Note: the PDK is modified. The flow below ran on IHP SG13G2 with a modified .lib file, in which the cells' delays, pin capacitances and power were randomly rescaled. The results are therefore not those of the original IHP SG13G2. The other PDK files (.lef, .gds, wire RC) are unchanged.

### config.mk
export PLATFORM = ihp-sg13g2
export DESIGN_NAME = shift_add_multiplier
export DESIGN_NICKNAME = d
export VERILOG_FILES = /design/src/rtl/mult_pkg.sv /design/src/rtl/shift_add_datapath.sv /design/src/rtl/shift_add_multiplier.sv
export SDC_FILE = /design/constraint.sdc
export NUM_CORES = 1
export LEC_CHECK = 0
export BUFFER_PORTS_ARGS = -buffer_cell sg13g2_buf_1
export CELL_PAD_IN_SITES_DETAIL_PLACEMENT = 1
export CELL_PAD_IN_SITES_GLOBAL_PLACEMENT = 2
export CORE_MARGIN = 20
export CORE_UTILIZATION = 25
export CTS_CLUSTER_DIAMETER = 50
export DETAILED_ROUTE_END_ITERATION = 10
export LIB_FILES = /design/modified/sg13g2_stdcell_typ_1p20V_25C.lib
export PLACE_DENSITY_LB_ADDON = 0.2
export SYNTH_ARGS = -nofsm -noshare
export SYNTH_HDL_FRONTEND = slang
export SYNTH_HIERARCHICAL = 1
export SYNTH_SLANG_ARGS = --single-unit
### constraint.sdc
create_clock -name Clock -period 2 [get_ports Clock]
set_clock_uncertainty 0.05 [all_clocks]
set_input_delay 0.4 -clock Clock [delete_from_list [all_inputs] [get_ports Clock]]
set_output_delay 0.4 -clock Clock [all_outputs]
set_load 0.03 [all_outputs]
### src/rtl/mult_pkg.sv
// Shared definitions for the shift-add multiplier.
// Contents:
//   state_t          - controller state encoding (binary, 2 bits)
//   cycleCountWidth  - width of the iteration counter for a given operand width
package mult_pkg;

    typedef enum logic [1:0] {
        ST_IDLE = 2'd0,
        ST_CALC = 2'd1,
        ST_NEG  = 2'd2,
        ST_DONE = 2'd3
    } state_t;

    // The counter must be able to hold WIDTH itself (oCycles after a full run).
    function automatic int unsigned cycleCountWidth(input int unsigned width);
        return unsigned'($clog2(width)) + 32'd1;
    endfunction

endpackage

### src/rtl/shift_add_datapath.sv
// Datapath of the shift-add multiplier: accumulator, multiplicand and
// multiplier registers, the adder, the shifters and the final negator.
// Ports:
//   Clock, Reset   rising-edge clock, synchronous active-high reset
//   iLoad          latch operand magnitudes, clear accumulator
//   iStep          one shift-add iteration
//   iNegate        two's-complement the accumulator
//   iSignedMode    operands are two's complement (sampled with iLoad)
//   iA, iB         multiplicand / multiplier
//   oAcc           current accumulator
//   oAccNext       accumulator value after the current edge
//   oNeg           result must be negated
//   oMultZero      multiplier is zero after the pending shift
module shift_add_datapath #(
    parameter int unsigned WIDTH = 32
) (
    input  logic               Clock,
    input  logic               Reset,
    input  logic               iLoad,
    input  logic               iStep,
    input  logic               iNegate,
    input  logic               iSignedMode,
    input  logic [WIDTH-1:0]   iA,
    input  logic [WIDTH-1:0]   iB,
    output logic [2*WIDTH-1:0] oAcc,
    output logic [2*WIDTH-1:0] oAccNext,
    output logic               oNeg,
    output logic               oMultZero
);

    logic [2*WIDTH-1:0] accQ, accD;
    logic [2*WIDTH-1:0] mcandQ, mcandD;
    logic [WIDTH-1:0]   multQ, multD;
    logic               negQ, negD;
    logic [WIDTH-1:0]   aMag, bMag;

    // -2^(W-1) negates to itself, which read as unsigned is its magnitude.
    always_comb begin
        aMag = (iSignedMode && iA[WIDTH-1]) ? -iA : iA;
        bMag = (iSignedMode && iB[WIDTH-1]) ? -iB : iB;
    end

    always_comb begin
        accD   = accQ;
        mcandD = mcandQ;
        multD  = multQ;
        negD   = negQ;
        if (iLoad) begin
            accD   = '0;
            mcandD = {{WIDTH{1'b0}}, aMag};
            multD  = bMag;
            negD   = iSignedMode & (iA[WIDTH-1] ^ iB[WIDTH-1]);
        end else if (iStep) begin
            // Magnitudes are < 2^W each, so the sum never carries out.
            if (multQ[0]) begin
                accD = accQ + mcandQ;
            end
            mcandD = mcandQ << 1;
            multD  = multQ >> 1;
        end else if (iNegate) begin
            accD = ~accQ + {{(2*WIDTH-1){1'b0}}, 1'b1};
        end
    end

    always_ff @(posedge Clock) begin
        if (Reset) begin
            accQ   <= '0;
            mcandQ <= '0;
            multQ  <= '0;
            negQ   <= 1'b0;
        end else begin
            accQ   <= accD;
            mcandQ <= mcandD;
            multQ  <= multD;
            negQ   <= negD;
        end
    end

    assign oAcc      = accQ;
    assign oAccNext  = accD;
    assign oNeg      = negQ;
    assign oMultZero = (multQ >> 1) == '0;

endmodule

### src/rtl/shift_add_multiplier.sv
// Sequential shift-add multiplier with valid/ack handshake.
// One multiplier bit is consumed per CALC cycle; an optional early exit
// fires once the remaining multiplier bits are all zero. Signed operands
// are multiplied as magnitudes and the product is negated in NEG.
// Ports:
//   Clock, Reset   rising-edge clock, synchronous active-high reset
//   iValid_Data    operands valid (taken only in IDLE)
//   iSigned        two's-complement operands (when SIGNED_EN)
//   iA, iB         multiplicand / multiplier
//   iAck           result consumed (acts only in DONE)
//   oBusy          high in CALC and NEG
//   oDone          high in DONE, oProduct valid
//   oProduct       2*WIDTH-bit product, updated on entry to DONE
//   oCycles        CALC iterations used by the last operation
module shift_add_multiplier
    import mult_pkg::*;
#(
    parameter int unsigned WIDTH      = 32,
    parameter bit          SIGNED_EN  = 1'b1,
    parameter bit          EARLY_TERM = 1'b1,
    localparam int unsigned CW        = cycleCountWidth(WIDTH)
) (
    input  logic               Clock,
    input  logic               Reset,
    input  logic               iValid_Data,
    input  logic               iSigned,
    input  logic [WIDTH-1:0]   iA,
    input  logic [WIDTH-1:0]   iB,
    input  logic               iAck,
    output logic               oBusy,
    output logic               oDone,
    output logic [2*WIDTH-1:0] oProduct,
    output logic [CW-1:0]      oCycles
);

    state_t             stateQ, stateD;
    logic [CW-1:0]      cntQ, cntD;
    logic [CW-1:0]      cyclesQ, cyclesD;
    logic [2*WIDTH-1:0] productQ, productD;

    logic               load, step, negate;
    logic               signedMode;
    logic [2*WIDTH-1:0] acc, accNext;
    logic               neg, multZero;

    assign signedMode = iSigned & SIGNED_EN;

    shift_add_datapath #(
        .WIDTH (WIDTH)
    ) u_datapath (
        .Clock       (Clock),
        .Reset       (Reset),
        .iLoad       (load),
        .iStep       (step),
        .iNegate     (negate),
        .iSignedMode (signedMode),
        .iA          (iA),
        .iB          (iB),
        .oAcc        (acc),
        .oAccNext    (accNext),
        .oNeg        (neg),
        .oMultZero   (multZero)
    );

    always_comb begin
        stateD   = stateQ;
        cntD     = cntQ;
        cyclesD  = cyclesQ;
        productD = productQ;
        load     = 1'b0;
        step     = 1'b0;
        negate   = 1'b0;

        unique case (stateQ)
            ST_IDLE: begin
                if (iValid_Data) begin
                    load   = 1'b1;
                    cntD   = '0;
                    stateD = ST_CALC;
                end
            end
            ST_CALC: begin
                step = 1'b1;
                cntD = cntQ + CW'(1);
                if ((cntQ == CW'(WIDTH - 1)) || (EARLY_TERM && multZero)) begin
                    cyclesD = cntQ + CW'(1);
                    stateD  = neg ? ST_NEG : ST_DONE;
                end
            end
            ST_NEG: begin
                negate = 1'b1;
                stateD = ST_DONE;
            end
            ST_DONE: begin
                if (iAck) begin
                    stateD = ST_IDLE;
                end
            end
            default: stateD = ST_IDLE;
        endcase

        // Capture the final accumulator (including this edge's update) on entry to DONE.
        if (stateD == ST_DONE && stateQ != ST_DONE) begin
            productD = accNext;
        end
    end

    always_ff @(posedge Clock) begin
        if (Reset) begin
            stateQ   <= ST_IDLE;
            cntQ     <= '0;
            cyclesQ  <= '0;
            productQ <= '0;
        end else begin
            stateQ   <= stateD;
            cntQ     <= cntD;
            cyclesQ  <= cyclesD;
            productQ <= productD;
        end
    end

    assign oBusy    = (stateQ == ST_CALC) || (stateQ == ST_NEG);
    assign oDone    = (stateQ == ST_DONE);
    assign oProduct = productQ;
    assign oCycles  = cyclesQ;

    // acc is only consumed through accNext; keep it observable for debug.
    logic unusedAcc;
    assign unusedAcc = ^acc;

endmodule
### ihp-sg13g2_excerpts/config.mk
# From ihp-sg13g2/config.mk (excerpt)
# The design's config.mk overrides what is set with ?=.
export DONT_USE_CELLS += \
sg13g2_lgcp_1 \
sg13g2_sighold \
sg13g2_slgcp_1 \
sg13g2_dfrbp_2
export MIN_ROUTING_LAYER    ?= Metal2
export MAX_ROUTING_LAYER    ?= Metal5
### ihp-sg13g2_excerpts/tech.lef
# From ihp-sg13g2/lef/sg13g2_tech.lef (excerpt)
LAYER Metal1
  TYPE ROUTING ;
  DIRECTION HORIZONTAL ;
  PITCH 0.42 ;
  WIDTH 0.16 ;
END Metal1
LAYER Metal2
  TYPE ROUTING ;
  DIRECTION VERTICAL ;
  PITCH 0.48 ;
  WIDTH 0.20 ;
END Metal2
LAYER Metal3
  TYPE ROUTING ;
  DIRECTION HORIZONTAL ;
  PITCH 0.42 ;
  WIDTH 0.20 ;
END Metal3
LAYER Metal4
  TYPE ROUTING ;
  DIRECTION VERTICAL ;
  PITCH 0.48 ;
  WIDTH 0.20 ;
END Metal4
LAYER Metal5
  TYPE ROUTING ;
  DIRECTION HORIZONTAL ;
  PITCH 0.42 ;
  WIDTH 0.20 ;
END Metal5
# From ihp-sg13g2/lef/sg13g2_stdcell.lef (excerpt)
SITE CoreSite
  CLASS CORE ;
  SIZE 0.48 BY 3.78 ;
END CoreSite
### ihp-sg13g2_excerpts/setRC.tcl
# From ihp-sg13g2/setRC.tcl (excerpt)
# Resistance in kohm and capacitance in pF, per um of wire. Final timing uses extracted values instead.
set_layer_rc -layer Metal2 -resistance 2.53519E-03 -capacitance 1.69121E-04
set_layer_rc -layer Metal3 -resistance 1.54329E-03 -capacitance 1.82832E-04
set_layer_rc -layer Metal4 -resistance 6.31424E-04 -capacitance 1.66454E-04
set_layer_rc -layer Metal5 -resistance 6.84051E-04 -capacitance 8.57431E-05
set_wire_rc -signal -resistance 2.07259E-03 -capacitance 1.73072E-04
set_wire_rc -clock -resistance 2.48603E-03 -capacitance 1.44812E-04
### ihp-sg13g2_excerpts/modified/cells.lib
/* modified .lib: these are not the original PDK's values */
/* Excerpt of the modified library that the flow read. Cells: for some kinds of gate, the type with
   the most total area after synthesis of the first run. Some cells of the worst setup path after
   synthesis of the first run are included. Delay tables are given for some arcs of that path, cut
   to the rows and columns near its slews and loads. Further tables are examples, with their first
   few index points only. Everything else is left out. */
/* /design/modified/sg13g2_stdcell_typ_1p20V_25C.lib (modified) */
library (sg13g2_stdcell_typ_1p20V_25C) {
  delay_model : table_lookup;
  capacitive_load_unit (1,pf);
  leakage_power_unit : "1pW";
  time_unit : "1ns";
  voltage_unit : "1V";
  nom_voltage : 1.2;
  power_lut_template (POWER_7x7ds1) {
    variable_1 : input_transition_time;
    variable_2 : total_output_net_capacitance;
  }
  lu_table_template (TIMING_DELAY_7x7ds1) {
    variable_1 : input_net_transition;
    variable_2 : total_output_net_capacitance;
  }
  power_lut_template (passive_POWER_7x1ds1) {
    variable_1 : input_transition_time;
  }
  cell (sg13g2_a21oi_1) {
    area : 9.072;
    cell_leakage_power : 135.083;
    pin (Y) {
      direction : "output";
      function : "!((A1*A2)+B1)";
      max_capacitance : 0.3;
      timing () {
        related_pin : "A1";
        timing_sense : negative_unate;
        timing_type : combinational;
        cell_rise (TIMING_DELAY_7x7ds1) {
          index_1 ("0.0186, 0.0966, 0.174");
          index_2 ("0.001, 0.0234");
          values ( \
            "0.0290843, 0.110796", \
            "0.0450416, 0.13092", \
            "0.0537767, 0.14784" \
          );
        }
      }
    }
    pin (A1) {
      direction : "input";
      capacitance : 0.00232072;
    }
    pin (A2) {
      direction : "input";
      capacitance : 0.00234811;
    }
    pin (B1) {
      direction : "input";
      capacitance : 0.00221628;
    }
  }
  cell (sg13g2_and2_1) {
    area : 9.072;
    cell_leakage_power : 104.584;
    pin (X) {
      direction : "output";
      function : "(A*B)";
      max_capacitance : 0.3;
      timing () {
        related_pin : "A";
        timing_sense : positive_unate;
        timing_type : combinational;
        cell_rise (TIMING_DELAY_7x7ds1) {
          index_1 ("0.0186, 0.0966");
          index_2 ("0.001, 0.0234");
          values ( \
            "0.053701, 0.109416", \
            "0.0797746, 0.136278" \
          );
        }
      }
    }
    pin (A) {
      direction : "input";
      capacitance : 0.00261884;
    }
    pin (B) {
      direction : "input";
      capacitance : 0.0026122;
    }
  }
  cell (sg13g2_buf_1) {
    area : 7.2576;
    cell_leakage_power : 110.317;
    pin (X) {
      direction : "output";
      function : "A";
      max_capacitance : 0.3;
      timing () {
        related_pin : "A";
        timing_sense : positive_unate;
        timing_type : combinational;
        cell_fall (TIMING_DELAY_7x7ds1) {
          index_1 ("0.0186, 0.0966");
          index_2 ("0.001, 0.0234");
          values ( \
            "0.0479555, 0.0981808", \
            "0.077788, 0.129344" \
          );
        }
      }
    }
    pin (A) {
      direction : "input";
      capacitance : 0.00244446;
    }
  }
  cell (sg13g2_dfrbpq_1) {
    area : 48.9888;
    cell_leakage_power : 439.044;
    pin (Q) {
      direction : "output";
      function : "IQ";
      max_capacitance : 0.3;
      timing () {
        related_pin : "CLK";
        timing_sense : non_unate;
        timing_type : rising_edge;
        cell_rise (TIMING_DELAY_7x7ds1) {
          index_1 ("0.0186, 0.0966, 0.174");
          index_2 ("0.001, 0.0234");
          values ( \
            "0.0969134, 0.137365", \
            "0.120207, 0.161015", \
            "0.136122, 0.176855" \
          );
        }
      }
    }
    pin (CLK) {
      direction : "input";
      capacitance : 0.00229883;
      internal_power () {
        rise_power (passive_POWER_7x1ds1) {
          index_1 ("0.0186, 0.0966");
          values ( \
            "0.0156865, 0.0151379" \
          );
        }
      }
    }
    pin (D) {
      direction : "input";
      capacitance : 0.00117828;
    }
    pin (RESET_B) {
      direction : "input";
      capacitance : 0.00422193;
    }
    ff (IQ,IQN) {
      clear : "RESET_B'";
      clocked_on : "CLK";
      next_state : "D";
    }
  }
  cell (sg13g2_inv_1) {
    area : 5.4432;
    cell_leakage_power : 47.2524;
    pin (Y) {
      direction : "output";
      function : "!(A)";
      max_capacitance : 0.3;
      timing () {
        related_pin : "A";
        timing_sense : negative_unate;
        timing_type : combinational;
        cell_rise (TIMING_DELAY_7x7ds1) {
          index_1 ("0.0186, 0.0966");
          index_2 ("0.001, 0.0234");
          values ( \
            "0.0137783, 0.0568809", \
            "0.0266884, 0.0853439" \
          );
        }
      }
    }
    pin (A) {
      direction : "input";
      capacitance : 0.00229396;
    }
  }
  cell (sg13g2_mux2_1) {
    area : 18.144;
    cell_leakage_power : 310.387;
    pin (X) {
      direction : "output";
      function : "(!S*A0)+(S*A1)";
      max_capacitance : 0.3;
      timing () {
        related_pin : "A0";
        timing_sense : positive_unate;
        timing_type : combinational;
        cell_rise (TIMING_DELAY_7x7ds1) {
          index_1 ("0.0186, 0.0966");
          index_2 ("0.001, 0.0234, 0.039");
          values ( \
            "0.0699862, 0.132546, 0.171869", \
            "0.101446, 0.1643, 0.203709" \
          );
        }
      }
      internal_power () {
        related_pin : "S";
        rise_power (POWER_7x7ds1) {
          index_1 ("0.0186, 0.0966, 0.174");
          index_2 ("0.001, 0.0234, 0.039");
          values ( \
            "0.00807833, 0.00841706, 0.00844153", \
            "0.00799703, 0.00831859, 0.00837057", \
            "0.00796926, 0.00822781, 0.00828263" \
          );
        }
      }
    }
    pin (A0) {
      direction : "input";
      capacitance : 0.00322544;
    }
    pin (A1) {
      direction : "input";
      capacitance : 0.00334615;
    }
    pin (S) {
      direction : "input";
      capacitance : 0.00585836;
    }
  }
  cell (sg13g2_nand2_1) {
    area : 7.2576;
    cell_leakage_power : 84.4954;
    pin (Y) {
      direction : "output";
      function : "!(A*B)";
      max_capacitance : 0.3;
    }
    pin (A) {
      direction : "input";
      capacitance : 0.00265506;
    }
    pin (B) {
      direction : "input";
      capacitance : 0.00273987;
    }
  }
  cell (sg13g2_nand2b_1) {
    area : 9.072;
    pin (Y) {
      direction : "output";
      function : "!(!A_N*B)";
      max_capacitance : 0.3;
      timing () {
        related_pin : "B";
        timing_sense : negative_unate;
        timing_type : combinational;
        cell_fall (TIMING_DELAY_7x7ds1) {
          index_1 ("0.0186, 0.0966");
          index_2 ("0.001, 0.0234");
          values ( \
            "0.0268773, 0.0940793", \
            "0.0434301, 0.119256" \
          );
        }
      }
    }
    pin (A_N) {
      direction : "input";
      capacitance : 0.00206281;
    }
    pin (B) {
      direction : "input";
      capacitance : 0.00278334;
    }
  }
  cell (sg13g2_nor2b_1) {
    area : 9.072;
    cell_leakage_power : 127.653;
    pin (Y) {
      direction : "output";
      function : "!(A+!B_N)";
      max_capacitance : 0.3;
    }
    pin (A) {
      direction : "input";
      capacitance : 0.00321583;
    }
    pin (B_N) {
      direction : "input";
      capacitance : 0.00249252;
    }
  }
  cell (sg13g2_nor2b_2) {
    area : 12.7008;
    pin (Y) {
      direction : "output";
      function : "!(A+!B_N)";
      max_capacitance : 0.6;
      timing () {
        related_pin : "B_N";
        timing_sense : positive_unate;
        timing_type : combinational;
        cell_rise (TIMING_DELAY_7x7ds1) {
          index_1 ("0.0186, 0.0966, 0.174");
          index_2 ("0.001, 0.0468, 0.078");
          values ( \
            "0.04792, 0.130529, 0.185306", \
            "0.0711162, 0.153797, 0.208748", \
            "0.0865163, 0.169681, 0.224611" \
          );
        }
      }
    }
    pin (A) {
      direction : "input";
      capacitance : 0.00623882;
    }
    pin (B_N) {
      direction : "input";
      capacitance : 0.00294852;
    }
  }
  cell (sg13g2_o21ai_1) {
    area : 9.072;
    cell_leakage_power : 141.837;
    pin (Y) {
      direction : "output";
      function : "!((A1+A2)*B1)";
      max_capacitance : 0.3;
      timing () {
        related_pin : "A2";
        timing_sense : negative_unate;
        timing_type : combinational;
        cell_rise (TIMING_DELAY_7x7ds1) {
          index_1 ("0.0186, 0.0966");
          index_2 ("0.001, 0.0234, 0.039");
          values ( \
            "0.0485416, 0.179582, 0.268701", \
            "0.0729548, 0.209153, 0.298564" \
          );
        }
      }
    }
    pin (A1) {
      direction : "input";
      capacitance : 0.00276467;
    }
    pin (A2) {
      direction : "input";
      capacitance : 0.00273929;
    }
    pin (B1) {
      direction : "input";
      capacitance : 0.0026319;
    }
  }
  cell (sg13g2_or2_1) {
    area : 9.072;
    cell_leakage_power : 98.8097;
    pin (X) {
      direction : "output";
      function : "(A+B)";
      max_capacitance : 0.3;
    }
    pin (A) {
      direction : "input";
      capacitance : 0.001975;
    }
    pin (B) {
      direction : "input";
      capacitance : 0.0018377;
    }
  }
  cell (sg13g2_or4_1) {
    area : 14.5152;
    pin (X) {
      direction : "output";
      function : "(A+B+C+D)";
      max_capacitance : 0.3;
      timing () {
        related_pin : "D";
        timing_sense : positive_unate;
        timing_type : combinational;
        cell_fall (TIMING_DELAY_7x7ds1) {
          index_1 ("0.0186, 0.0966, 0.174");
          index_2 ("0.001, 0.0234");
          values ( \
            "0.122424, 0.197872", \
            "0.144921, 0.220677", \
            "0.165777, 0.24188" \
          );
        }
      }
    }
    pin (A) {
      direction : "input";
      capacitance : 0.00207028;
    }
    pin (B) {
      direction : "input";
      capacitance : 0.00199772;
    }
    pin (C) {
      direction : "input";
      capacitance : 0.00197151;
    }
    pin (D) {
      direction : "input";
      capacitance : 0.00190583;
    }
  }
  cell (sg13g2_tiehi) {
    area : 7.2576;
    cell_leakage_power : 74.3246;
    pin (L_HI) {
      direction : "output";
      function : "1";
    }
  }
  cell (sg13g2_xnor2_1) {
    area : 14.5152;
    cell_leakage_power : 159.709;
    pin (Y) {
      direction : "output";
      function : "!(A^B)";
      max_capacitance : 0.3;
      timing () {
        related_pin : "A";
        timing_sense : non_unate;
        timing_type : combinational;
        cell_rise (TIMING_DELAY_7x7ds1) {
          index_1 ("0.0186, 0.0966");
          index_2 ("0.001, 0.0234, 0.039");
          values ( \
            "0.042429, 0.145404, 0.215551", \
            "0.0639115, 0.170495, 0.240926" \
          );
        }
      }
      internal_power () {
        related_pin : "B";
        rise_power (POWER_7x7ds1) {
          index_1 ("0.0186, 0.0966, 0.174");
          index_2 ("0.001, 0.0234");
          values ( \
            "0.00588645, 0.00586198", \
            "0.00563693, 0.00575359", \
            "0.00564106, 0.0057639" \
          );
        }
      }
    }
    pin (A) {
      direction : "input";
      capacitance : 0.00601532;
    }
    pin (B) {
      direction : "input";
      capacitance : 0.00544449;
    }
  }
}
# results with the modified .lib
======== Word-level counts from Yosys, hierarchy flattened ========
Index checks and enable logic that the tools add are counted.
storage, ports and cells
  bits in registers ....................... 239
  latch bits .............................. 0
  bits in writable memories ............... 0
  ROM bits ................................ 0
  bits of input ports ..................... 69
  output and inout bits ................... 72
  word-level logic and storage cells ...... 57
  memories ................................ 0
cells by class
  $add $sub $neg .......................... 5
  multiply operators ...................... 0
  div/mod/pow operators ................... 0
  magnitude comparators ................... 0
  equality and inequality tests ........... 7
  shift operators ......................... 0
  multiplexer cells ....................... 21
  bitwise operators ....................... 3
  reductions and logical operators ........ 12
operators with widths
  cell                   number
  $mux 64                4
  $mux 32                6
  $add 64x1->64 const B  1
  $add 64x64->64         1
  $neg 32->32            2
  $not 64->64            1
  $logic_not 32->1       1
  $pmux 6 s2             1
  $pmux 2 s4             1
  $add 6x1->6 const B    1
  $eq 2x2->1 const B     3
  $eq 6x5->1 const B     1
  $mux 2                 3
  $mux 6                 1
  $mux 1                 5
  $ne 2x2->1 const B     2
  $reduce_and 2->1       2
  $reduce_bool 2->1      2
  $logic_and 1x1->1      3
  $eq 2x1->1 const B     1
  $logic_not 2->1        1
  $logic_or 1x1->1       2
  $reduce_or 2->1        1
  $and 1x1->1            1
  $xor 1x1->1            1

======== Longest topological paths before layout ========
Gate-level depths: netlist of the first run.
  depth after elaboration ................. 6
  gate-level depth with buffers ........... 22
  mapped depth without buffers ............ 16

======== Modules after synthesis ========
Netlist of the first run, hierarchy kept.
by module, submodules not included
  module                times used  cells each  area each (um^2)
  shift_add_datapath    1           1,985       25,206.8
  shift_add_multiplier  1           376         7,549.5

======== Least setup slack after synthesis of the first run ========
No wires, ideal clock.
  path kind ............................... input port to flip-flop
  start point ............................. input port iA[0]
  end point ............................... register u_datapath.mcandQ[31]
  arrival ................................. 2.076 ns
  setup slack ............................. -0.202 ns
  stages .................................. 20
  path buffers ............................ 6
  cell sequence ........................... buf_4 or4_1 buf_1 or4_1 buf_2 or4_1 buf_2 or3_1 buf_4 or4_1 buf_2 nor2_2 nand3_1 nor3_1 nor2b_2 nand2b_1 or2_1 o21ai_1 nand4_1 o21ai_1
between the ends
  longest elaborated chain between the ends .. 3
ends and longest elaborated chain
  what                  line                        text
  start, declared       shift_add_multiplier.sv:27  input logic [WIDTH-1:0] iA,
  $neg 32->32           shift_add_datapath.sv:39    aMag = (iSignedMode && iA[WIDTH-1]) ? -iA : iA;
  $mux 32               shift_add_datapath.sv:39
  $mux 32               shift_add_datapath.sv:48    if (iLoad) begin
  end signal, assigned  shift_add_datapath.sv:73    mcandQ <= mcandD;
  end, declared         shift_add_datapath.sv:32    logic [2*WIDTH-1:0] mcandQ, mcandD;
Every way passes these cells.
A chain may end at the register's enable or synchronous reset.

======== Worst setup path after layout of the first run ========
  start point ............................. register u_datapath.accQ[1], in the netlist u_datapath/oAcc[1]
  end point ............................... register productQ[47], in the netlist oProduct[47]
between the ends
  longest elaborated chain between the ends .. 5
  elaborated cells on any way between the ends .. 7
  classes of those cells .................. add/sub: 2; mux: 4; bitwise: 1
ends and longest elaborated chain
  what                    line                         text
  start, declared         shift_add_datapath.sv:31     logic [2*WIDTH-1:0] accQ, accD;
  start signal, assigned  shift_add_datapath.sv:67     accQ <= '0;
  start signal, assigned  shift_add_datapath.sv:72     accQ <= accD;
  $not 64->64             shift_add_datapath.sv:61     accD = ~accQ + {{(2*WIDTH-1){1'b0}}, 1'b1};
  $add 64x1->64           shift_add_datapath.sv:61
  $mux 64                 shift_add_datapath.sv:60     end else if (iNegate) begin
  $mux 64 (*)             shift_add_datapath.sv:53     end else if (iStep) begin
  $mux 64 (*)             shift_add_datapath.sv:48
  named net accNext[47]   shift_add_multiplier.sv:43   logic [2*WIDTH-1:0] acc, accNext;
  end signal, assigned    shift_add_multiplier.sv:118  productQ <= productD;
  end, declared           shift_add_multiplier.sv:39   logic [2*WIDTH-1:0] productQ, productD;
Mark *: on every way through the listed nets, which the timed path passes. The rest lies on a longest branch.

======== Cells and area after synthesis of the first run, for the excerpt's cell types ========
cells by type
  cell type         number  area (um^2)
  dfrbpq_1          239     11,708.3
  xnor2_1           156     2,264.4
  mux2_1            95      1,723.7
  buf_1             236     1,712.8
  nor2b_1           184     1,669.2
  a21oi_1           177     1,605.7
  nand2_1           219     1,589.4
  o21ai_1           168     1,524.1
  nand2b_1          97      880.0
  and2_1            77      698.5
  or2_1             35      317.5
  inv_1             56      304.8
  or4_1             15      217.7
  tiehi             2       14.5
  nor2b_2           1       12.7
  other types (25)  604     6,512.8
  all cells         2,361   32,756.3

======== Worst setup path after synthesis of the first run, arc by arc ========
No wires, ideal clock.
start of the path
  path kind ............................... input port to flip-flop
  arrival at the input port ............... 0.4000 ns
arc by arc
  cell type  arc     edge in and out  slew at the input (ns)  fanout  load (pF)  cell delay (ns)
  buf_4      A->X    fall->fall       0.0000                  5       0.0128     0.0562
  or4_1      B->X    fall->fall       0.0222                  1       0.0024     0.1636
  buf_1      A->X    fall->fall       0.0350                  3       0.0075     0.0689
  or4_1      D->X    fall->fall       0.0307                  1       0.0028     0.1319
  buf_2      A->X    fall->fall       0.0360                  3       0.0077     0.0711
  or4_1      C->X    fall->fall       0.0236                  1       0.0028     0.1521
  buf_2      A->X    fall->fall       0.0360                  3       0.0070     0.0703
  or3_1      C->X    fall->fall       0.0228                  1       0.0038     0.1076
  buf_4      A->X    fall->fall       0.0320                  5       0.0136     0.0706
  or4_1      C->X    fall->fall       0.0237                  1       0.0028     0.1521
  buf_2      A->X    fall->fall       0.0360                  2       0.0086     0.0723
  nor2_2     B->Y    fall->rise       0.0249                  5       0.0134     0.0433
  nand3_1    A->Y    rise->fall       0.0447                  3       0.0083     0.0697
  nor3_1     C->Y    fall->rise       0.0676                  2       0.0063     0.0726
  nor2b_2    B_N->Y  rise->rise       0.0753                  2       0.0062     0.0742
  nand2b_1   B->Y    rise->fall       0.0277                  2       0.0044     0.0392
  or2_1      B->X    fall->fall       0.0292                  2       0.0052     0.0892
  o21ai_1    A2->Y   fall->rise       0.0300                  1       0.0029     0.0631
  nand4_1    D->Y    rise->fall       0.0555                  1       0.0026     0.0764
  o21ai_1    B1->Y   fall->rise       0.0557                  1       0.0012     0.0317
at the end point
  arrival ................................. 2.0761 ns
  required time ........................... 1.8736 ns
  setup slack ............................. -0.2025 ns

# results with the modified .lib
==> metrics.yaml, run 1 <==
drv_fanout: 1
p_leak_nw: 6960
stdcell_area_um2: 39900
cts.sinks: 239
yosys.area.top_type: "dfrbpq_1"
slew_headroom: 0.841
grt-ovfl-total: 0
die_h_um: 402
cp-end-kind: "register"
ant_nets: 0
hold_viol_final: 0
synth_area_um2: 32800
ir_drop_mv: 11.3
yosysWarnings: 4
grt_pass1_wl_mm: 128
diodes: 0
finish.utilization: 0.308
syn_to_final_growth_pct: 21.8
port_buffers: 140
place_hpwl_mm: 69.4
wl_per_cell_um: 29.4
place.gp.congestion: 0.517
first_pass_iters: 4
rows: 95
max_freq_mhz: 512
criticalPathCategory: "reg -> reg"
grt_pass1_vias: 17700
tns_ns: 0
grt_max_degree: 17
rsz0062_at_grt: "true"
dieArea_um2: 162000
initial_core_util: 0.252
start_kind: "register"
hold_buffers: 0
crit_slowest_cell: "or4_1"
clock_latency_ns: 0.31
power_density_nw_per_um2: 470
htreeDepth: 4
routed_via_density: 5.65
synth_cells: 2361
routed_wl_mm: 85.8
violations: "max-fanout violations"
ys_top_cells_by_area: "dfrbpq_1, xnor2_1, mux2_1"
ys_seq_elements: 239
clockRootBuffer: "buf_16"
arrival_ns: 2.13
critical_path.cell_chain: "nor4_2, nand4_1, nand3b_1, or3_1, nand2b_2, nor4_2, nand2_2, or3_1, or2_1, or2_2, or4_1, a22oi_1, xnor2_1, nor2b_1, nor2b_1, mux2_1"
avgSynthCellArea_um2: 13.9
worstMarginPinSlew_ns: 0.399
place_area_um2: 35500
drtIter0Drc: 621
core_area_um2: 130000
antenna_found_initial: 1
cp_max_fo: 6
drc_errors: 0
synth.top_cell.area_share: 0.357
io_pins: 141
post-route-period-util: 0.977
clock_path_buffers: 3
cap_violations: 0
numCtsBuffers: 79
synthDistinctLibCells: 40
slowest_delay_ns: 0.18
finalNetCount: 2947
hold_class: "reg -> reg"
status: "complete, but fails checks"
num_vias: 16500
taps: 0
cts_tree: "built"
clkTransAtPathRegs_ns: 0.02
setup_viol: 0
die_w_um: 402
drive_above_1_share: 0.0712
cp.required_ns: 2.18
whs_ns: 0.117
post-route-min-period_ns: 1.95
seq_area_frac_synth: 0.357
grt_usage: 0.0690
slew_viol_final: 0
-- worst max-delay path: cells and delay by family (launching register included) --
kind            cells  cell delay, ns
simple gates       13            1.48
xor+xnor            1            0.08
flops               1            0.12
compound gates      1            0.06
mux                 1            0.08
-- per-stage QoR --
| stage | instances | setup WS (ns) | total power [mW] |
|---|---|---|---|
| finish | 2922 | 0.0468 | 18.7 |
| global route | 2922 | -0.0825 | 19.3 |
| CTS | 2907 | 0.00517 | 18.9 |
| detailed placement | 2781 | -0.0882 | 10.5 |
| global placement | 2781 | -0.0180 | 10.5 |
| floorplan | 2598 | -0.191 | 10.1 |
-- cell families after synthesis --
logic type	share of synthesized area
AND/OR/NAND/NOR	0.265
AO/OA/AOI/OAI	0.136
buffers and inverters	0.0878
flip-flops	0.357
XOR/XNOR	0.101
multiplexers	0.0532
other	0.000443
-- cells in the final DEF, fill, tap and decap left out, types with 14 or more instances in the layout --
cell and n:
buf_1 450, tiehi 239, dfrbpq_1 229, nand2_1 219, nor2_1 195, nor2b_1 176, a21oi_1 173, o21ai_1 168
xnor2_1 156, nand2b_1 96, mux2_1 95, buf_16 81, and2_1 76, a22oi_1 71, xor2_1 71, inv_1 56
nor3_1 55, or2_1 34, nand3_1 33, buf_2 28, nor4_1 26, a221oi_1 22, nand4_1 19, a21o_1 17
or4_1 15, inv_4 14, inv_2 14, or3_1 14
-- repair_timing --
action,4_1_cts,5_1_grt
endpoints found under the setup margin,4,31
pin swaps,5,45
resized for setup,1,41
setup buffers,2,18
-- worst paths after layout --
check,start,end,slack [ns],cells past startpoint
max reg2reg,u_datapath/oAcc[1],oProduct[47],0.05,16
max,u_datapath/oAcc[1],oProduct[47],0.05,16
min reg2reg,oCycles[4],oCycles[4],0.12,2
min,oCycles[4],oCycles[4],0.12,2
-- registers in the layout, indices dropped and copies added, names as in the netlist --
name / cells
u_datapath/oNeg: 1
stateQ: 2
oProduct: 64
oCycles: 6
u_datapath/oAcc: 64
u_datapath/mcandQ: 64
cntQ: 6
u_datapath/multQ: 32
-- cell type report --
| cell class | instances | area, um^2 |
|---|---|---|
| Fill cell | 9605 | 89900 |
| Multi-Input combinational cell | 1782 | 18300 |
| Sequential cell | 239 | 11700 |
| Clock buffer | 97 | 3870 |
| Timing Repair Buffer | 481 | 3690 |
| Tie cell | 239 | 1730 |
| Inverter | 56 | 305 |
| Clock inverter | 28 | 254 |
-- synth_stat cells --
cell,number
dfrbpq_1,239
buf_1,236
nand2_1,219
nor2_1,198
nor2b_1,184
a21oi_1,177
o21ai_1,168
xnor2_1,156
nand2b_1,97
mux2_1,95
and2_1,77
a22oi_1,71
xor2_1,71
nor3_1,61
inv_1,56
or2_1,35
nand3_1,33
nor4_1,31
a221oi_1,22
nand4_1,19
a21o_1,18
or4_1,15
or3_1,14
buf_2,13
buf_4,13
dlygate4sd2_1,8
buf_16,7
buf_8,5
and4_1,4
and3_1,3
nor2_2,3
nor4_2,3
nand3b_1,2
tiehi,2
and3_2,1
mux2_2,1
nand2_2,1
nand2b_2,1
nor2b_2,1
nor3_2,1
-- power by group --
part | switching [mW] | internal [mW]
sequential | 0.0786 | 9.41
combinational | 0.597 | 0.349
clock | 2.34 | 5.98
total | 3.01 | 15.7
-- metal layers --
metal / GRT usage / vias to the layer above / wire length, um
Metal4: 0.000625 / 2 / 930
Metal1: - / 8849 / -
Metal5: 0 / - / 40
Metal2: 0.173 / 7510 / 48200
Metal3: 0.109 / 137 / 36600
No activity file was read; power rests on OpenSTA's default activity.
==> run 2: changes to the inputs <==
==> constraint.sdc (replaced) <==
create_clock -name Clock -period 1.7 [get_ports Clock]
set_clock_uncertainty 0.05 [all_clocks]
set_input_delay 0.34 -clock Clock [delete_from_list [all_inputs] [get_ports Clock]]
set_output_delay 0.34 -clock Clock [all_outputs]
set_load 0.03 [all_outputs]
# results with the modified .lib
==> run 2 against run 1 <==
Against the previous run: the flow finishes with violations (max-fanout violations, negative setup slack); critical path depth rose by 2; cell area rose by 8.1%; largest cell class unchanged; die area did not move; fmax fell by 2.2%; flip-flop and latch count did not move; first-iteration DRC count fell by 6.0%; non-clock buffer count rose by 265; via count rose by 5.1%; clock power rose by 38%.
==> metrics.yaml, run 2 (synthesis results as in run 1) <==
slew_viol_final: 0
cp_max_fo: 5
initial_core_util: 0.252
finalNetCount: 3215
place_hpwl_mm: 71.1
cap_violations: 0
core_area_um2: 130000
place_ws_ns: -0.316
grt_pass1_vias: 18900
cts.sinks: 239
clkTransAtPathRegs_ns: 0.02
diodes: 0
wl_metal4_um: 792
io_pins: 141
drc_errors: 0
place.gp.congestion: 0.512
routed_wl_mm: 87.6
arrival_ns: 2.19
antenna_found_initial: 0
clock_latency_ns: 0.32
numCtsBuffers: 82
grt_pass1_wl_mm: 133
first_pass_iters: 4
wl_metal2_mm: 49.0
rsz0062_at_grt: "true"
dr_wl_metal3_mm: 37.8
drtIter0Drc: 584
wl_per_cell_um: 27.3
post-route-min-period_ns: 2.00
dieArea_um2: 162000
cp.required_ns: 1.89
cp-end-kind: "register"
ir_drop_mv: 12.7
fin_cells: 3205
cts_tree: "built"
slew_headroom: 0.854
clockRootBuffer: "buf_16"
port_buffers: 140
mostFrequentLayoutCell: "buf_1"
grt_max_degree: 17
ant_nets: 0
taps: 0
final_cell_mix: "buf_1, tiehi, dfrbpq_1"
num_vias: 17300
multi_input_area_um2: 18500
grt_usage: 0.0705
drive_above_1_share: 0.103
total_power_mw: 23.9
power_density_nw_per_um2: 554
htreeDepth: 4
whs_ns: 0.120
seq_area_um2: 11700
hold_class: "reg -> reg"
rows: 95
drv_fanout: 1
grt-ovfl-total: 0
setup_slack_ns: -0.298
clock_path_buffers: 3
post-route-period-util: 1.18
p_leak_nw: 6690
syn_to_final_growth_pct: 31.7
criticalPathCategory: "reg -> reg"
status: "complete, but fails checks"
max_freq_mhz: 500
routed_via_density: 5.41
worstMarginPinSlew_ns: 0.367
start_kind: "register"
nFillCells: 9605
dp_cells: 2995
hold_viol_final: 0
setup_viol: 71
die_w_um: 402
tns_ns: -9.11
die_h_um: 402
violations: "max-fanout violations, negative setup slack"
hold_buffers: 0
## run 2: final cells by class
type	instances	share of cell area
clock buffers	118	0.109
clock inverters	25	0.00463
flip-flops and latches	239	0.272
inverters	56	0.00711
repair buffers	746	0.138
tie cells	239	0.0402
multi-input cells	1782	0.429
## run 2: worst max-delay path, stage by stage (launching register included)
cell and delay (ns):
dfrbpq_2 0.11, nor4_2 0.10, nand4_1 0.09, buf_4 0.09
nand3b_1 0.13, or3_1 0.17, nand2b_2 0.09, nor4_2 0.12
nand2_2 0.05, or3_1 0.12, or2_1 0.09, or2_2 0.14
buf_2 0.10, o21ai_1 0.08, o21ai_1 0.06, xnor2_1 0.12
nor2b_1 0.08, nor2b_1 0.06, mux2_1 0.08
## run 2: stage by stage
stage	utilization	area (um^2)
final	0.332	43100
after global routing	0.332	43100
after CTS	0.327	42500
after detailed placement	0.287	37300
after global placement	0.287	37300
after floorplan	-	34600
## run 2: repair_timing
item,CTS,global route
endpoints found under the setup margin,71,109
pin swaps,28,70
setup buffers,23,57
resized for setup,36,69
## run 2: final timing paths
path / slack, ns / depth (start not counted) / start / endpoint
worst max-delay path: -0.30 / 18 / u_datapath/oAcc[2] / oProduct[50]
worst min-delay path: 0.12 / 2 / oCycles[4] / oCycles[4]
worst max register to register: -0.30 / 18 / u_datapath/oAcc[2] / oProduct[50]
worst min register to register: 0.12 / 2 / oCycles[4] / oCycles[4]
## run 2: power breakdown
part | internal [mW] | switching (mW) | total [mW]
clock network | 8.49 | 3.02 | 11.5
logic | 0.487 | 0.748 | 1.24
registers | 11.1 | 0.0808 | 11.1
## run 2: metal layers
layer,share of wire,track usage,vias up
Metal2,0.56,0.175,7811
Metal3,0.43,0.112,146
Metal5,0,0,-
Metal4,0.0090,0.000130,0
Metal1,-,-,9380
==> run 3: changes to the inputs <==
==> constraint.sdc (replaced) <==
create_clock -name Clock -period 1.91 [get_ports Clock]
set_clock_uncertainty 0.05 [all_clocks]
set_input_delay 0.382 -clock Clock [delete_from_list [all_inputs] [get_ports Clock]]
set_output_delay 0.382 -clock Clock [all_outputs]
set_load 0.03 [all_outputs]
# results with the modified .lib
==> run 3 against run 2 <==
Against the previous run: the run still ends with max-fanout violations, negative setup slack unresolved; power is 18% lower; combinational power is 15% lower; register-to-register slack better by 0.23 ns; sequential power is 11% lower; non-clock buffer count is 163 lower; hold slack better by 0.00088 ns; critical path type unchanged; critical endpoint is now oProduct[63].
==> metrics.yaml, run 3 (synthesis results as in run 1) <==
status: "complete, but fails checks"
violations: "max-fanout violations, negative setup slack"
multi_input_area_um2: 18500
rsz0062_at_grt: "true"
post-route-min-period_ns: 1.97
cap_violations: 0
p_leak_nw: 6880
grt_pass1_vias: 18100
slowest_delay_ns: 0.15
core_area_um2: 130000
drive_above_1_share: 0.0902
setup.worst_path.end: "oProduct[63]"
tns_ns: -0.150
num_vias: 16700
syn_to_final_growth_pct: 24.9
crit_start: "u_datapath/oAcc[1]"
fin_cells: 3017
slew_headroom: 0.879
drtIter0Drc: 697
final_cell_mix: "buf_1, tiehi, dfrbpq_1"
whs_ns: 0.120
grt_usage: 0.0696
dieArea_um2: 162000
place_hpwl_mm: 70.1
hold_buffers: 0
io_pins: 141
start_kind: "register"
grt_max_degree: 17
cp.required_ns: 2.09
clock_path_buffers: 3
nFillCells: 9590
taps: 0
reg2reg_to: "oProduct[63]"
mostFrequentLayoutCell: "buf_1"
stdcell_area_um2: 40900
hold_class: "reg -> reg"
path_common_cell: "o21ai_1"
grt-ovfl-total: 0
cts.sinks: 239
htreeDepth: 4
drc_errors: 0
finalNetCount: 3046
power_density_nw_per_um2: 477
cts_tree: "built"
drv_fanout: 1
slew_viol_final: 0
crit_slowest_cell: "o21ai_1"
worstMarginPinSlew_ns: 0.304
routed_wl_mm: 86.2
criticalPathCategory: "reg -> reg"
clockRootBuffer: "buf_16"
hold_viol_final: 0
ir_drop_mv: 14.9
rr_worst_depth: 20
die_w_um: 402
post-route-period-util: 1.03
numCtsBuffers: 76
rows: 95
die_h_um: 402
critical_path.cell_chain: "buf_1, buf_2, nor2_2, o21ai_1, a21oi_1, nor4_2, o21ai_1, buf_4, a21o_1, a22oi_1, buf_1, a221oi_1, nor3_1, a21oi_2, xor2_1, o21ai_1, xor2_1, nor2b_2, nor2b_2, mux2_1"
routed_via_density: 5.54
r2r_slack_ns: -0.06
wl_metal4_um: 762
arrival_ns: 2.15
clkTransAtPathRegs_ns: 0.02
setup_slack_ns: -0.0637
dp_cells: 2855
clock_latency_ns: 0.30
first_pass_iters: 4
seq_area_um2: 11700
ant_nets: 0
cp-end-kind: "register"
grt_pass1_wl_mm: 130
port_buffers: 140
diodes: 0
dr_wl_metal3_mm: 36.6
place.gp.congestion: 0.512
initial_core_util: 0.252
antenna_found_initial: 0
rr_startpoint: "u_datapath/oAcc[1]"
place_area_um2: 36100
wl_per_cell_um: 28.6
place_ws_ns: -0.139
cp_max_fo: 4
wl_metal2_mm: 48.9
max_freq_mhz: 507
setup_viol: 7
## run 3: layout make-up
class,count,share of cell area
Clock buffer,96,0.0936
Timing Repair Buffer,583,0.113
Tie cell,239,0.0424
Sequential cell,239,0.287
Inverter,56,0.00745
Multi-Input combinational cell,1782,0.452
Clock inverter,22,0.00497
## run 3: metal layers
metal / vias to the layer above / part of all wire / global-route usage
Metal4: 2 / 0.0088 / 0.000312
Metal5: - / 0.000058 / 0
Metal1: 9040 / - / -
Metal3: 145 / 0.42 / 0.109
Metal2: 7533 / 0.57 / 0.176
## run 3: worst min-delay path by stage
stage	start	end	slack, ns	cells after the start
after CTS	oCycles[4]	oCycles[4]	0.12	2
after global routing	oCycles[4]	oCycles[4]	0.13	2
after detailed placement	oCycles[4]	oCycles[4]	0.12	2
after floorplan	u_datapath/oNeg	stateQ[0]	0.12	1
final	oCycles[3]	oCycles[3]	0.12	2
after global placement	oCycles[4]	oCycles[4]	0.11	2
## run 3: where the power goes
part	switching (mW)	internal, mW
clock	2.37	6.17
combinational	0.649	0.399
sequential	0.0726	9.85
total	3.09	16.4
## run 3: critical path, delay by kind of cell, from the launching register on
family                 cells  cell delay (ns)
AO/OA/AOI/OAI              8             0.75
AND/OR/NAND/NOR            5             0.37
buffers and inverters      4             0.33
XOR/XNOR                   2             0.20
flip-flops                 1             0.12
multiplexers               1             0.08
## run 3: timing repair
action | CTS | global route
pin swaps | 39 | 72
hold endpoints to repair | 0 | 0
endpoints found under the setup margin | 25 | 55
setup buffers | 31 | 25
gates resized for setup | 28 | 65
## run 3: per-stage QoR
| stage | power [mW] | utilization |
|---|---|---|
| after floorplan | 10.6 | - |
| after global placement | 11.0 | 0.278 |
| after detailed placement | 11.0 | 0.278 |
| after CTS | 19.6 | 0.312 |
| after global routing | 20.1 | 0.315 |
| final | 19.5 | 0.315 |
